--- config.mk ---
export PLATFORM = ihp-sg13g2
export DESIGN_NAME = bf16_add_sub
export DESIGN_NICKNAME = d
export VERILOG_FILES = /design/src/rtl/bf16_add_sub.sv
export SDC_FILE = /design/constraint.sdc
export NUM_CORES = 1
export LEC_CHECK = 0
export BUFFER_PORTS_ARGS = -buffer_cell sg13g2_buf_2
export CORE_MARGIN = 20
export CORE_UTILIZATION = 30
export CTS_CLUSTER_SIZE = 4
export DETAILED_ROUTE_END_ITERATION = 16
export PLACE_DENSITY = 0.56
export SLEW_MARGIN = 10
export SYNTH_ARGS = -nofsm -noshare
export SYNTH_HDL_FRONTEND = slang
export SYNTH_SLANG_ARGS = --single-unit
--- constraint.sdc ---
create_clock -name clk_i -period 4.7 [get_ports clk_i]
set_input_delay 0.47 -clock clk_i [delete_from_list [all_inputs] [get_ports clk_i]]
set_output_delay 0.47 -clock clk_i [all_outputs]
set_load 0.03 [all_outputs]
--- src/rtl/bf16_add_sub.sv ---
// Registered bfloat16 adder/subtractor, one result per cycle, one cycle of latency.
// Define BF16_SUBNORMAL_EN for gradual underflow; the default build flushes subnormals to zero.
module bf16_add_sub (
  input  logic        clk_i,
  input  logic        rst_ni,
  input  logic        in_valid_i,
  input  logic        inst_i,
  input  logic [15:0] a_i,
  input  logic [15:0] b_i,
  output logic [15:0] c_o,
  output logic        out_valid_o,
  output logic        invalid_o,
  output logic        overflow_o,
  output logic        inexact_o
);

  logic       sa, sb;
  logic [7:0] ea, eb;
  logic [6:0] fa, fb;
  logic       nan_a, nan_b, inf_a, inf_b;
  logic [7:0] xa, xb, ma, mb;

  assign sa = a_i[15];
  assign sb = b_i[15] ^ ~inst_i;
  assign ea = a_i[14:7];
  assign eb = b_i[14:7];
  assign fa = a_i[6:0];
  assign fb = b_i[6:0];

  assign nan_a = (&ea) & (|fa);
  assign nan_b = (&eb) & (|fb);
  assign inf_a = (&ea) & ~(|fa);
  assign inf_b = (&eb) & ~(|fb);

`ifdef BF16_SUBNORMAL_EN
  assign xa = (ea == 8'd0) ? 8'd1 : ea;
  assign xb = (eb == 8'd0) ? 8'd1 : eb;
  assign ma = {|ea, fa};
  assign mb = {|eb, fb};
`else
  assign xa = ea;
  assign xb = eb;
  assign ma = (ea == 8'd0) ? 8'd0 : {1'b1, fa};
  assign mb = (eb == 8'd0) ? 8'd0 : {1'b1, fb};
`endif

  logic       a_ge_b, sl, eff_sub;
  logic [7:0] xl, xs, ml, ms, d;

  assign a_ge_b  = {xa, ma} >= {xb, mb};
  assign sl      = a_ge_b ? sa : sb;
  assign xl      = a_ge_b ? xa : xb;
  assign xs      = a_ge_b ? xb : xa;
  assign ml      = a_ge_b ? ma : mb;
  assign ms      = a_ge_b ? mb : ma;
  assign d       = xl - xs;
  assign eff_sub = sa ^ sb;

  // Aligned smaller operand: 8 mantissa bits, guard, round, sticky.
  logic [17:0] wide;
  logic [10:0] aligned;
  logic [11:0] sum;

  assign wide    = {ms, 10'd0} >> d;
  assign aligned = (d >= 8'd10) ? {10'd0, |ms} : {wide[17:8], |wide[7:0]};
  assign sum     = eff_sub ? {1'b0, ml, 3'b000} - {1'b0, aligned}
                           : {1'b0, ml, 3'b000} + {1'b0, aligned};

  logic [3:0]        lz, shamt;
  logic [10:0]       norm;
  logic [7:0]        man;
  logic              g, r, st, rnd_up;
  logic [8:0]        man_r;
  logic [7:0]        man_f, exp_enc;
  logic signed [9:0] exp_n, exp_r;

  always_comb begin
    lz = 4'd11;
    for (int i = 0; i < 11; i++) begin
      if (sum[i]) lz = 4'(10 - i);
    end
    shamt = lz;
`ifdef BF16_SUBNORMAL_EN
    // Never normalise below the minimum exponent; leftover leading zeros encode a subnormal.
    if ({4'd0, lz} >= xl) shamt = 4'(xl - 8'd1);
`endif
    norm = 11'd0;
    if (sum[11]) begin
      man   = sum[11:4];
      g     = sum[3];
      r     = sum[2];
      st    = |sum[1:0];
      exp_n = $signed({2'b00, xl}) + 10'sd1;
    end else begin
      norm  = sum[10:0] << shamt;
      man   = norm[10:3];
      g     = norm[2];
      r     = norm[1];
      st    = norm[0];
      exp_n = $signed({2'b00, xl}) - $signed({6'd0, shamt});
    end
    rnd_up  = g & (r | st | man[0]);
    man_r   = {1'b0, man} + {8'd0, rnd_up};
    man_f   = man_r[8] ? man_r[8:1] : man_r[7:0];
    exp_r   = man_r[8] ? exp_n + 10'sd1 : exp_n;
    exp_enc = man_f[7] ? exp_r[7:0] : 8'd0;
  end

  logic uflow;
`ifdef BF16_SUBNORMAL_EN
  assign uflow = 1'b0;
`else
  assign uflow = exp_n < 10'sd1;
`endif

  logic [15:0] res_d;
  logic        invalid_d, overflow_d, inexact_d;

  always_comb begin
    res_d      = 16'h0000;
    invalid_d  = 1'b0;
    overflow_d = 1'b0;
    inexact_d  = 1'b0;
    if (nan_a || nan_b) begin
      res_d = 16'h7FC0;
    end else if (inf_a && inf_b && (sa != sb)) begin
      res_d     = 16'h7FC0;
      invalid_d = 1'b1;
    end else if (inf_a) begin
      res_d = {sa, 8'hFF, 7'd0};
    end else if (inf_b) begin
      res_d = {sb, 8'hFF, 7'd0};
    end else if (sum == 12'd0) begin
      res_d = {sa & sb, 15'd0};
    end else if (uflow) begin
      res_d     = {sl, 15'd0};
      inexact_d = 1'b1;
    end else if (exp_r >= 10'sd255) begin
      res_d      = {sl, 8'hFF, 7'd0};
      overflow_d = 1'b1;
      inexact_d  = 1'b1;
    end else begin
      res_d     = {sl, exp_enc, man_f[6:0]};
      inexact_d = g | r | st;
    end
  end

  logic [15:0] c_q;
  logic        valid_q, invalid_q, overflow_q, inexact_q;

  always_ff @(posedge clk_i) begin
    if (!rst_ni) begin
      c_q        <= 16'h0000;
      valid_q    <= 1'b0;
      invalid_q  <= 1'b0;
      overflow_q <= 1'b0;
      inexact_q  <= 1'b0;
    end else begin
      valid_q <= in_valid_i;
      if (in_valid_i) begin
        c_q        <= res_d;
        invalid_q  <= invalid_d;
        overflow_q <= overflow_d;
        inexact_q  <= inexact_d;
      end
    end
  end

  assign c_o         = c_q;
  assign out_valid_o = valid_q;
  assign invalid_o   = invalid_q;
  assign overflow_o  = overflow_q;
  assign inexact_o   = inexact_q;

endmodule

# --- Word-level counts from Yosys, hierarchy flattened ---
# Cells that the tools add are included.
# Widths: inputs -> output; s select.
totals:
  ff_bits: 20
  inputBits: 36
  out_inout_bits: 20
classes:
  n_eq_ne: 1
  addsub: 7
  n_bitwise: 15
  reduce_logical: 13
  shift: 2
  n_lt_le_gt_ge: 4
  mux: 51
op_table:
  columns: ["operator", "n"]
  rows:
  - ["$mux 16", 5]
  - ["$mux 8", 9]
  - ["$mux 4", 10]
  - ["$mux 15", 2]
  - ["$mux 1", 21]
  - ["$mux 10", 2]
  - ["$shr 18x8->18", 1]
  - ["$ge 16x16->1", 1]
  - ["$logic_not 8->1", 2]
  - ["$reduce_and 8->1", 2]
  - ["$reduce_or 8->1", 2]
  - ["$reduce_or 7->1", 2]
  - ["$add 11x11->12", 1]
  - ["$logic_not 12->1", 1]
  - ["$mux 12", 1]
  - ["$sub 11x11->12", 1]
  - ["$mux 11", 1]
  - ["$shl 11x4->11", 1]
  - ["$add 10x2->10 const B", 1]
  - ["$ge 10x9->1 const B", 1]
  - ["$lt 10x2->1 const B", 1]
  - ["$add 8x1->9", 1]
  - ["$add 8x1->9 const B", 1]
  - ["$sub 8x4->9", 1]
  - ["10 further kinds", 22]

# --- Logic depth before layout (Yosys ltp) ---
# Gate-level depths: netlist (run 1).
depth:
  word_depth: 36
  ltp_mapped: 37

# --- Worst setup path before layout (run 1) ---
# No wires, ideal clock.
synth_timing:
  kind: "input port to flip-flop"
  startpoint: "input port b_i[14]"
  endpoint: "register c_q[1], in the netlist c_o[1]"
  path_slack_ns: -0.115
  stages: 33
  arrival_ns: 4.694
  required_time_ns: 4.578
  path_cell_list: "buf_4 -> or4_1 -> buf_2 -> o21ai_1 -> a22oi_1 -> and2_1 -> a221oi_1 -> buf_4 -> nand2b_2 -> buf_4 -> a221oi_1 -> a21o_1 -> a221oi_1 -> mux2_2 -> a21o_2 -> buf_8 -> a221oi_1 -> o21ai_1 -> xnor2_1 -> o21ai_1 -> buf_2 -> o21ai_1 -> buf_4 -> a221oi_1 -> a221oi_1 -> nor4_2 -> nand4_1 -> o21ai_1 -> and4_1 -> buf_8 -> or3_1 -> buf_2 -> o21ai_1"
synth_via:
  elab_chain_len: 36
  word_cells_on_any_way: 59
  classes_between: "7 x add/sub; 4 x order compare; 2 x shift; 32 x mux; 5 x bitwise; 9 x reduce/logical"
synth_rtl:
  columns: ["item", "line_no", "text"]
  rows:
  - ["from (decl)", "9", "input logic [15:0] b_i,"]
  - ["$logic_not 8->1", "44", "assign mb = (eb == 8'd0) ? 8'd0 : {1'b1, fb};"]
  - ["$mux 8", "44", null]
  - ["$ge 16x16->1", "50", "assign a_ge_b = {xa, ma} >= {xb, mb};"]
  - ["$mux 8, on equally long branches", "52, 53", null]
  - ["$sub 8x8->8", "56", "assign d = xl - xs;"]
  - ["$shr 18x8->18", "64", "assign wide = {ms, 10'd0} >> d;"]
  - ["$reduce_or 8->1", "65", "assign aligned = (d >= 8'd10) ? {10'd0, |ms} : {wide[17:8], |wide[7:0]};"]
  - ["$mux 11", "65", null]
  - ["[... 20 more ...]", null, null]
  - ["$ge 10x9->1", "138", "end else if (exp_r >= 10'sd255) begin"]
  - ["$mux 15", "138", null]
  - ["$mux 15", "135", "end else if (uflow) begin"]
  - ["$mux 16", "133", "end else if (sum == 12'd0) begin"]
  - ["$mux 16", "131", "end else if (inf_b) begin"]
  - ["$mux 16", "129", "end else if (inf_a) begin"]
  - ["$mux 16", "126", "end else if (inf_a && inf_b && (sa != sb)) begin"]
  - ["$mux 16 (*)", "124", "if (nan_a || nan_b) begin"]
  - ["to (signal assigned)", "161", "c_q <= res_d;"]
  - ["to (decl)", "148", "logic [15:0] c_q;"]
# Every way passes the cells marked *; elsewhere a longest branch is shown, timed or not.
# A chain may end at the register's enable or synchronous reset.

# --- Worst setup path in the final report (run 1) ---
layout_timing:
  startpoint: "input port a_i[14]"
  endpoint: "register c_q[5], in the netlist c_o[5]"
layout_via:
  elab_chain_len: 36
  word_cells_on_any_way: 59
  classes_between: "7 x add/sub; 4 x order compare; 2 x shift; 32 x mux; 5 x bitwise; 9 x reduce/logical"
layout_rtl:
  columns: ["item", "line_no", "text"]
  rows:
  - ["from (decl)", "8", "input logic [15:0] a_i,"]
  - ["$logic_not 8->1", "43", "assign ma = (ea == 8'd0) ? 8'd0 : {1'b1, fa};"]
  - ["$mux 8", "43", null]
  - ["$ge 16x16->1", "50", null]
  - ["$mux 8, on equally long branches", "52, 53", null]
  - ["$sub 8x8->8", "56", null]
  - ["$shr 18x8->18", "64", null]
  - ["$reduce_or 8->1", "65", null]
  - ["$mux 11", "65", null]
  - ["[... 20 more ...]", null, null]
  - ["$ge 10x9->1", "138", null]
  - ["$mux 15", "138", null]
  - ["$mux 15", "135", null]
  - ["$mux 16", "133", null]
  - ["$mux 16", "131", null]
  - ["$mux 16", "129", null]
  - ["$mux 16", "126", null]
  - ["$mux 16 (*)", "124", null]
# Marks and branches as above.

==> flow_summary.toml, run 1 <==
[finish]
finalInstanceArea_um2 = 17000
fillerInstances = 2495
final_cells = 1647
syn2layout_area_growth_pct = 44.8
fin_util = 0.447
nNetsFinal = 1685
drive_above_1_share = 0.165
antenna_cells = 0

[timing]
period_share = 1.07
fin_worst_skew_ns = 0
fanout_violations = 0
final.setup.worst_slack_ns = -0.340
max_slew_margin = 0.776
fmax_mhz = 198
worstMarginPinSlew_ns = 0.561
finalHoldViolCount = 0
final.min_clock_period_ns = 5.04
setup_violations = 17
rsz0062_at_grt = "true"
final-max-slew-violation-count = 0

[die]
fp.dieH_um = 238
n_tap_cell = 0
die_area_um2 = 56700
rows = 51
die_w_um = 238
num_io_pins = 56
initial_core_util = 0.309
core_area_um2 = 38100

[cts]
cts_max_level = 2
cts.sinks = 20
root_buffer = "buf_8"
clk_latency_ns = 0.14
cts_tree = "done"
numCtsBuffers = 5
cts.path.max_buffers = 2
clk_pin_slew_worst_paths_ns = 0.02

[synthesis]
synth_top_flop_cell = "dfrbpq_1"
synth_top_area_frac = 0.0833
netlist_instances = 1042
netlist_top_cells_area = "dfrbpq_1 (8.3%), a221oi_1 (7.2%), nand2_1 (7.1%)"
synth_top_cells_by_count = "nand2_1 (115), nor2_1 (91), o21ai_1 (90)"
yosys_warnings = 1
yosysMostFrequentCell = "nand2_1"
yosysTopAreaCell = "dfrbpq_1"
syn-cell-area_um2 = 11800
ys_types = 39
synth_area_per_cell_um2 = 11.3
yosysSeqAreaShare = 0.0833
ys_ff_latch = 20

[status]
status = "finished with violations"
violations = "negative setup slack"

[min_path]
hp-start = "c_o[3]"
min_path_cells = 2
hold_path_end = "c_o[3]"
min_path_type = "register to register"

[route]
ant_nets = 0
wl_um = 37500
drc = 0
avgRoutedWirePerCell_um = 22.8
drt_first_pass_iters = 5
route.vias.total = 9892
drt_iter0_markers = 723
routed_via_density = 6.01

[setup_path]
rrSetupSlack_ns = 4.11
critPathLaunchType = "input port"
slowest_stage = "mux4_1"
worstRegToRegCells = 3
critPathMostFrequentCell = "buf_2"
cp.required_ns = 4.72
r2r_start = "c_o[6]"
endpoint_kind = "register"
worstPathArrival_ns = 5.06
regToRegEndpoint = "c_o[6]"
slowest_delay_ns = 0.31
critPathMaxFanout = 8
crit_type = "input port to register"

[placement]
portBuffers = 55
place_hpwl_um = 30300
gp_congestion = 0.563
place_area_um2 = 15100
dp.cells = 1491

[grt]
grt_use_total = 0.0836
grt_max_degree = 9
grt_pass1_vias = 9370
grt_pass1_wl_um = 58700
antenna_found_initial = 0
grt.overflow.total = 0

[run]
maxCapViolCount = 0

[pwr]
cellPowerDensity_nw_per_um2 = 107
power.leakage_nw = 1390
ir_drop_uv = 7280
routing by layer:
| metal | wire length, µm | GRT usage | up-vias |
|---|---|---|---|
| Metal5 | 36 | 0 | - |
| Metal1 | - | - | 4996 |
| Metal3 | 16500 | 0.134 | 407 |
| Metal2 | 18900 | 0.206 | 4480 |
| Metal4 | 2110 | 0.00290 | 9 |
registers in the layout, indices dropped and copies added, names as in the netlist:
register     count
c_o             16
inexact_o        1
invalid_o        1
out_valid_o      1
overflow_o       1
where the power goes:
group	switching [mW]	internal [mW]
Clock	0.0397	0.0782
Sequential	0.00818	0.266
Combinational	0.754	0.669
critical path: cells and delay by family:
| family | cells | cell delay (ns) |
|---|---|---|
| compound gates | 14 | 1.60 |
| buf+inv | 11 | 1.08 |
| simple gates | 7 | 1.15 |
| mux | 3 | 0.73 |
through the flow:
stage          setup slack [ns]  hold slack, ns  TNS [ns]  total power, mW
2_1_floorplan           -0.0547           0.353    -0.510             1.04
3_3_place_gp             -0.497           0.277     -8.03             1.47
3_5_place_dp             -0.642           0.277     -9.79             1.48
4_1_cts                  -0.121           0.284     -1.39             1.71
5_1_grt                  -0.707           0.305    -11.46             1.96
6_report                 -0.340           0.282     -5.33             1.82
repair_timing:
item                                   in CTS  in global routing
pin swaps                                  80                 61
endpoints found under the hold margin       0                  0
hold buffers                                0                  0
setup buffers                              98                 55
setup endpoints to repair                  17                 18
resized for setup                          70                 40
layout by cell type (no fill, tap or decap), types with 11 or more instances in the layout:
| master | synthesis | routed |
|---|---|---|
| nor4_1 | 20 | 14 |
| inv_1 | 38 | 38 |
| a21oi_1 | 76 | 61 |
| mux2_1 | 32 | 31 |
| dfrbpq_1 | 20 | 20 |
| a21o_1 | 32 | 31 |
| a22oi_1 | 27 | 27 |
| nor2_1 | 91 | 87 |
| nand2_1 | 115 | 108 |
| buf_8 | 13 | 36 |
| nor4_2 | 12 | 18 |
| o21ai_1 | 90 | 90 |
| nand4_1 | 17 | 17 |
| tiehi | 1 | 20 |
| buf_1 | 40 | 505 |
| xnor2_1 | 32 | 32 |
| nor3_2 | 1 | 11 |
| and3_1 | 19 | 14 |
| buf_2 | 26 | 137 |
| nor2b_1 | 17 | 17 |
| nor3_1 | 40 | 30 |
| a221oi_1 | 58 | 58 |
| nand2_2 | 5 | 12 |
| nand2b_1 | 31 | 31 |
| or4_1 | 18 | 18 |
| or3_1 | 15 | 15 |
| a21oi_2 | 1 | 16 |
| nand3_1 | 42 | 42 |
| and2_1 | 31 | 27 |
layout make-up:
| cell class | count | area (µm²) | area share |
|---|---|---|---|
| multi-input cells | 878 | 9640 | 0.566 |
| repair buffers | 686 | 5950 | 0.349 |
| inverters | 38 | 207 | 0.0121 |
| tie cells | 20 | 145 | 0.00852 |
| clock buffers | 5 | 118 | 0.00692 |
| flip-flops and latches | 20 | 980 | 0.0575 |
logic make-up after synthesis:
family	Yosys count	share of synthesized area
AOI/OAI and AO/OA	285	0.261
and+or+nand+nor	511	0.411
xor gates and xnor gates	40	0.0493
other	1	0.000617
DFF	20	0.0833
buffers and inverters	143	0.120
muxes	42	0.0740
worst max path at each step:
| stage | startpoint | to | slack (ns) | cells after the start |
|---|---|---|---|---|
| 6_report | a_i[14] | c_o[5] | -0.34 | 35 |
| 5_1_grt | a_i[14] | inexact_o | -0.71 | 38 |
| 4_1_cts | a_i[14] | c_o[9] | -0.12 | 32 |
| 3_5_place_dp | b_i[9] | c_o[9] | -0.64 | 31 |
| 3_3_place_gp | a_i[7] | c_o[14] | -0.50 | 29 |
| 2_1_floorplan | b_i[9] | c_o[6] | -0.05 | 33 |
No activity file was read; power rests on OpenSTA's default activity.
==> run 2: changes to the inputs <==
--- a/config.mk
+++ b/config.mk
@@ -7,10 +7,12 @@
 export LEC_CHECK = 0
 export BUFFER_PORTS_ARGS = -buffer_cell sg13g2_buf_2
 export CORE_MARGIN = 20
-export CORE_UTILIZATION = 30
+export CORE_UTILIZATION = 45
 export CTS_CLUSTER_SIZE = 4
 export DETAILED_ROUTE_END_ITERATION = 16
-export PLACE_DENSITY = 0.56
+export GPL_ROUTABILITY_DRIVEN = 0
+export MAX_ROUTING_LAYER = Metal4
+export PLACE_DENSITY = 0.74
 export SLEW_MARGIN = 10
 export SYNTH_ARGS = -nofsm -noshare
 export SYNTH_HDL_FRONTEND = slang
==> run 2 against run 1 <==
  * The run still ends with negative setup slack unresolved
  * Sequential power about the same
  * Power up 0.79%
  * Sequential share of layout area up 0.10 points
  * Core utilization up 21 points
  * Wire length up 12%
  * Worst hold slack better by 0.013 ns
  * Worst setup slack worse by 0.36 ns
  * Maximum frequency down 6.7%
  * Clock skew unchanged
  * Clock power about the same
  * Sequential cell count unchanged
  * Clock-buffer cell count unchanged
==> flow_summary.toml, run 2 (synthesized netlist as in run 1, its figures left out) <==
[status]
status = "finished with violations"
violations = "negative setup slack"

[timing]
final.min_clock_period_ns = 5.40
setup_violations = 18
worstMarginPinSlew_ns = 0.567
max_slew_margin = 0.774
final.setup.worst_slack_ns = -0.700
period_share = 1.15
rsz0062_at_grt = "true"
fmax_mhz = 185
final-max-slew-violation-count = 0
fin_worst_skew_ns = 0
fanout_violations = 0
finalHoldViolCount = 0

[finish]
drive_above_1_share = 0.157
antenna_cells = 0
final_cells = 1622
syn2layout_area_growth_pct = 42.3
fin_util = 0.654
layout_common_cells = "buf_1 (497), buf_2 (120), nand2_1 (111)"
nNetsFinal = 1660
final_common_cell = "buf_1"
largest_reg_flops = 16

[pwr]
switching_share = 0.464
power.switching_mw = 0.849
cellPowerDensity_nw_per_um2 = 109
pwr-share-clk = 0.066
combPwrFrac = 0.784
intPower_mw = 0.980
ir_drop_uv = 5310
power.leakage_nw = 677
seq_power_share = 0.150

[setup_path]
regToRegEndpoint = "c_o[6]"
crit_family = "simple AND/OR/NAND/NOR gates"
slowest_delay_ns = 0.28
rrSetupSlack_ns = 4.08
worstRegToRegCells = 3
slowest_stage = "or4_1"
endpoint_kind = "register"
r2r_start = "c_o[6]"
critPathLaunchType = "input port"
cp.required_ns = 4.69
worstPathArrival_ns = 5.39
cp.buffers_inverters = 14
crit_type = "input port to register"
critPathMaxFanout = 8

[route]
ant_nets = 0
route.vias.total = 11200
drt_iter0_markers = 1340
wl_metal3_um = 16500
drt_first_pass_iters = 5
drc = 0
routed_via_density = 6.89
highest_layer = "Metal4"
wl_um = 42000
routed-wl-metal4_um = 7440
avgRoutedWirePerCell_um = 25.9
wl_metal2_um = 18100

[cts]
numCtsBuffers = 5
cts.sinks = 20
cts_tree = "done"
cts.path.max_buffers = 2
root_buffer = "buf_8"
cts_max_level = 2
hold_buffers = 0
clk_pin_slew_worst_paths_ns = 0.02
clk_latency_ns = 0.14

[min_path]
min_path_cells = 2
hold_path_end = "c_o[1]"
hp-start = "c_o[1]"
min_path_type = "register to register"

[placement]
portBuffers = 55
place_hpwl_um = 29200
dp.cells = 1478

[grt]
grt_max_degree = 9
grt_pass1_wl_um = 61600
grt_pass1_vias = 9678
grt_use_total = 0.170
grt.overflow.total = 0
antenna_found_initial = 0

[die]
die_area_um2 = 40700
fp.dieH_um = 202
n_tap_cell = 0
initial_core_util = 0.460
rows = 42
die_w_um = 202
num_io_pins = 56
core_area_um2 = 25600

[run]
maxCapViolCount = 0
==> run 2: worst register-to-register path, stage delays in order (launching register included) <==
cell      delay, ns
dfrbpq_1       0.20
o21ai_1        0.08
a21o_1         0.15
a21oi_2        0.07
==> run 2: routing by layer <==
layer,vias up,GRT usage
Metal1,4938,-
Metal2,5010,0.315
Metal3,1234,0.172
Metal4,0,0.0224
Metal5,-,-
==> run 2: what timing repair did <==
| item | CTS | global route |
|---|---|---|
| pin swaps | 106 | 71 |
| resized for setup | 71 | 32 |
| setup buffers | 107 | 32 |
| cloned | 0 | 0 |
| setup endpoints to repair | 17 | 18 |
==> run 2: worst max path at each step <==
stage,endpoint,start,cells after the start
2_1_floorplan,c_o[6],b_i[9],33
3_3_place_gp,c_o[14],a_i[9],27
3_5_place_dp,c_o[11],a_i[9],28
4_1_cts,c_o[11],b_i[7],33
5_1_grt,c_o[11],b_i[12],37
6_report,c_o[11],a_i[11],38
==> run 2: power groups by stage <==
| stage | Clock [mW] | Combinational, mW | Sequential (mW) |
|---|---|---|---|
| floorplan | 0 | 0.742 | 0.299 |
| global placement | 0 | 1.14 | 0.276 |
| detailed placement | 0 | 1.17 | 0.277 |
| CTS | 0.121 | 1.29 | 0.275 |
| global route | 0.127 | 1.53 | 0.277 |
| finish | 0.121 | 1.44 | 0.274 |
==> run 2: stage by stage <==
step	power, mW	TNS, ns	hold slack, ns	cell area (µm²)	worst slack (ns)
6_report	1.83	-11.08	0.296	16700	-0.700
3_5_place_dp	1.45	-7.70	0.282	14900	-0.520
4_1_cts	1.69	-0.583	0.295	16300	-0.0591
2_1_floorplan	1.04	-0.510	0.353	12000	-0.0547
3_3_place_gp	1.42	-5.23	0.272	14900	-0.336
5_1_grt	1.94	-14.66	0.312	16700	-0.903
==> run 2: final cells by class <==
| type | instances | area [µm²] |
|---|---|---|
| inverter | 38 | 207 |
| tie | 20 | 145 |
| timing repair buffer | 661 | 5650 |
| multi-input combinational | 878 | 9640 |
| fill | 1260 | 8860 |
| clock buffer | 5 | 118 |
| sequential | 20 | 980 |
==> run 3: changes to the inputs <==
--- a/config.mk
+++ b/config.mk
@@ -13,6 +13,7 @@
 export GPL_ROUTABILITY_DRIVEN = 0
 export MAX_ROUTING_LAYER = Metal4
 export PLACE_DENSITY = 0.74
+export SETUP_SLACK_MARGIN = 0.02
 export SLEW_MARGIN = 10
 export SYNTH_ARGS = -nofsm -noshare
 export SYNTH_HDL_FRONTEND = slang
==> run 3 against run 2 <==
  * Global-route usage grew 0.46 points
  * Wire length increased by 6.3%
  * Critical endpoint is now c_o[12]
  * Maximum frequency decreased by 2.3%
  * Via count grew 4.7%
  * Register-to-register slack improved by 0.02 ns
  * The run still ends with negative setup slack unresolved
  * Largest cell class unchanged
  * Non-clock buffer count rose by 60
  * Critical path depth increased by 1
  * Worst setup slack lost 0.13 ns
  * Sequential cell count unchanged
==> flow_summary.toml, run 3 (synthesized netlist as in run 1, its figures left out) <==
[timing]
final-max-slew-violation-count = 0
rsz0062_at_grt = "true"
setup_violations = 18
tns_ns = -12.72
final.setup.worst_slack_ns = -0.826
worstMarginPinSlew_ns = 0.529
fanout_violations = 0
fin_worst_skew_ns = 0
max_slew_margin = 0.789
fmax_mhz = 181
finalHoldViolCount = 0
final.min_clock_period_ns = 5.53
period_share = 1.18

[die]
initial_core_util = 0.460
die_area_um2 = 40700
n_tap_cell = 0
rows = 42
fp.dieH_um = 202
num_io_pins = 56
core_area_um2 = 25600
die_w_um = 202

[finish]
final_cells = 1682
antenna_cells = 0
multiInputGateArea_um2 = 9690
regArea_um2 = 980
finalInstanceArea_um2 = 17100
fillerInstances = 1197
syn2layout_area_growth_pct = 45.7
largest_reg_flops = 16
final_common_cell = "buf_1"
fin_util = 0.670
layout_common_cells = "buf_1 (553), buf_2 (134), nand2_1 (110)"
drive_above_1_share = 0.158
nNetsFinal = 1720

[route]
ant_nets = 0
drt_iter0_markers = 1573
routed_via_density = 6.96
drc = 0
drt_first_pass_iters = 6
avgRoutedWirePerCell_um = 26.6
route.vias.total = 11700
wl_um = 44700

[cts]
cts.sinks = 20
root_buffer = "buf_8"
clk_pin_slew_worst_paths_ns = 0.02
numCtsBuffers = 5
cts_tree = "done"
cts_max_level = 2
cts.path.max_buffers = 2
hold_buffers = 0
clk_latency_ns = 0.14

[min_path]
min_path_type = "register to register"
hold_path_end = "c_o[2]"
hp-start = "c_o[2]"
min_path_cells = 2

[setup_path]
slowest_delay_ns = 0.27
regToRegEndpoint = "c_o[6]"
rrSetupSlack_ns = 4.10
cp.buffers_inverters = 15
startpoint = "b_i[10]"
critPathLaunchType = "input port"
crit_type = "input port to register"
worstRegToRegCells = 3
cp.required_ns = 4.68
worstPathArrival_ns = 5.50
r2r_start = "c_o[6]"
crit_family = "simple AND/OR/NAND/NOR gates"
endpoint_kind = "register"
slowest_stage = "or4_1"
critPathMostFrequentCell = "buf_1"
critPathMaxFanout = 6

[grt]
grt.overflow.total = 0
grt_pass1_vias = 9929
grt_use_total = 0.175
grt_max_degree = 9
antenna_found_initial = 0
grt_pass1_wl_um = 63100

[run]
maxCapViolCount = 0

[placement]
place_hpwl_um = 29000
dp.cells = 1496
portBuffers = 55
place_area_um2 = 15000

[pwr]
ir_drop_uv = 2190
cellPowerDensity_nw_per_um2 = 108
power.leakage_nw = 667

[status]
violations = "negative setup slack"
status = "finished with violations"
## run 3: cell count changes in the layout (fill, tap and decap cells not counted), moves of 3 or more
cell     before  now
buf_8        30   26
buf_2       120  134
a21oi_1      62   57
nor4_2       19   22
a21oi_2      15   20
buf_4        16   10
nor4_1       13   10
buf_1       497  553
## run 3: cell type report
type | count | share of cell area
Clock buffer | 5 | 0.00688
Inverter | 38 | 0.0121
Multi-Input combinational cell | 878 | 0.565
Sequential cell | 20 | 0.0571
Tie cell | 20 | 0.00846
Timing Repair Buffer | 721 | 0.350
## run 3: timing repair
action,in CTS,in global routing
setup buffers,125,71
cloned,0,0
resized for setup,65,51
setup endpoints to repair,17,18
pin swaps,85,95
## run 3: report_power, final
group / switching, mW / total, mW / internal (mW)
Clock: 0.0397 / 0.118 / 0.0781
Sequential: 0.00851 / 0.274 / 0.266
Combinational: 0.814 / 1.46 / 0.642
Total: 0.863 / 1.85 / 0.986
## run 3: how the worst max path moves through the flow
stage / end / depth (start not counted)
after global routing: c_o[12] / 38
after floorplan: c_o[6] / 33
final: c_o[12] / 39
after global placement: c_o[6] / 32
after CTS: c_o[5] / 33
after detailed placement: c_o[6] / 32
## run 3: worst reg2reg max path, delay by kind of cell, from the launching register on
kind,cells,stage delay (ns)
compound gates,3,0.27
flops,1,0.20
## run 3: stage by stage
step	setup slack, ns	power (mW)	hold slack (ns)
after floorplan	-0.0547	1.04	0.353
after global placement	-0.566	1.42	0.272
after detailed placement	-0.633	1.45	0.280
after CTS	-0.206	1.67	0.288
after global routing	-1.06	1.95	0.309
final	-0.826	1.85	0.291
## run 3: layer usage
metal,vias to the layer above,track usage,part of all wire,wire [µm]
Metal5,-,-,0,0
Metal2,5232,0.330,0.43,19000
Metal4,0,0.0168,0.19,8460
Metal3,1412,0.177,0.38,17200
Metal1,5059,-,-,-
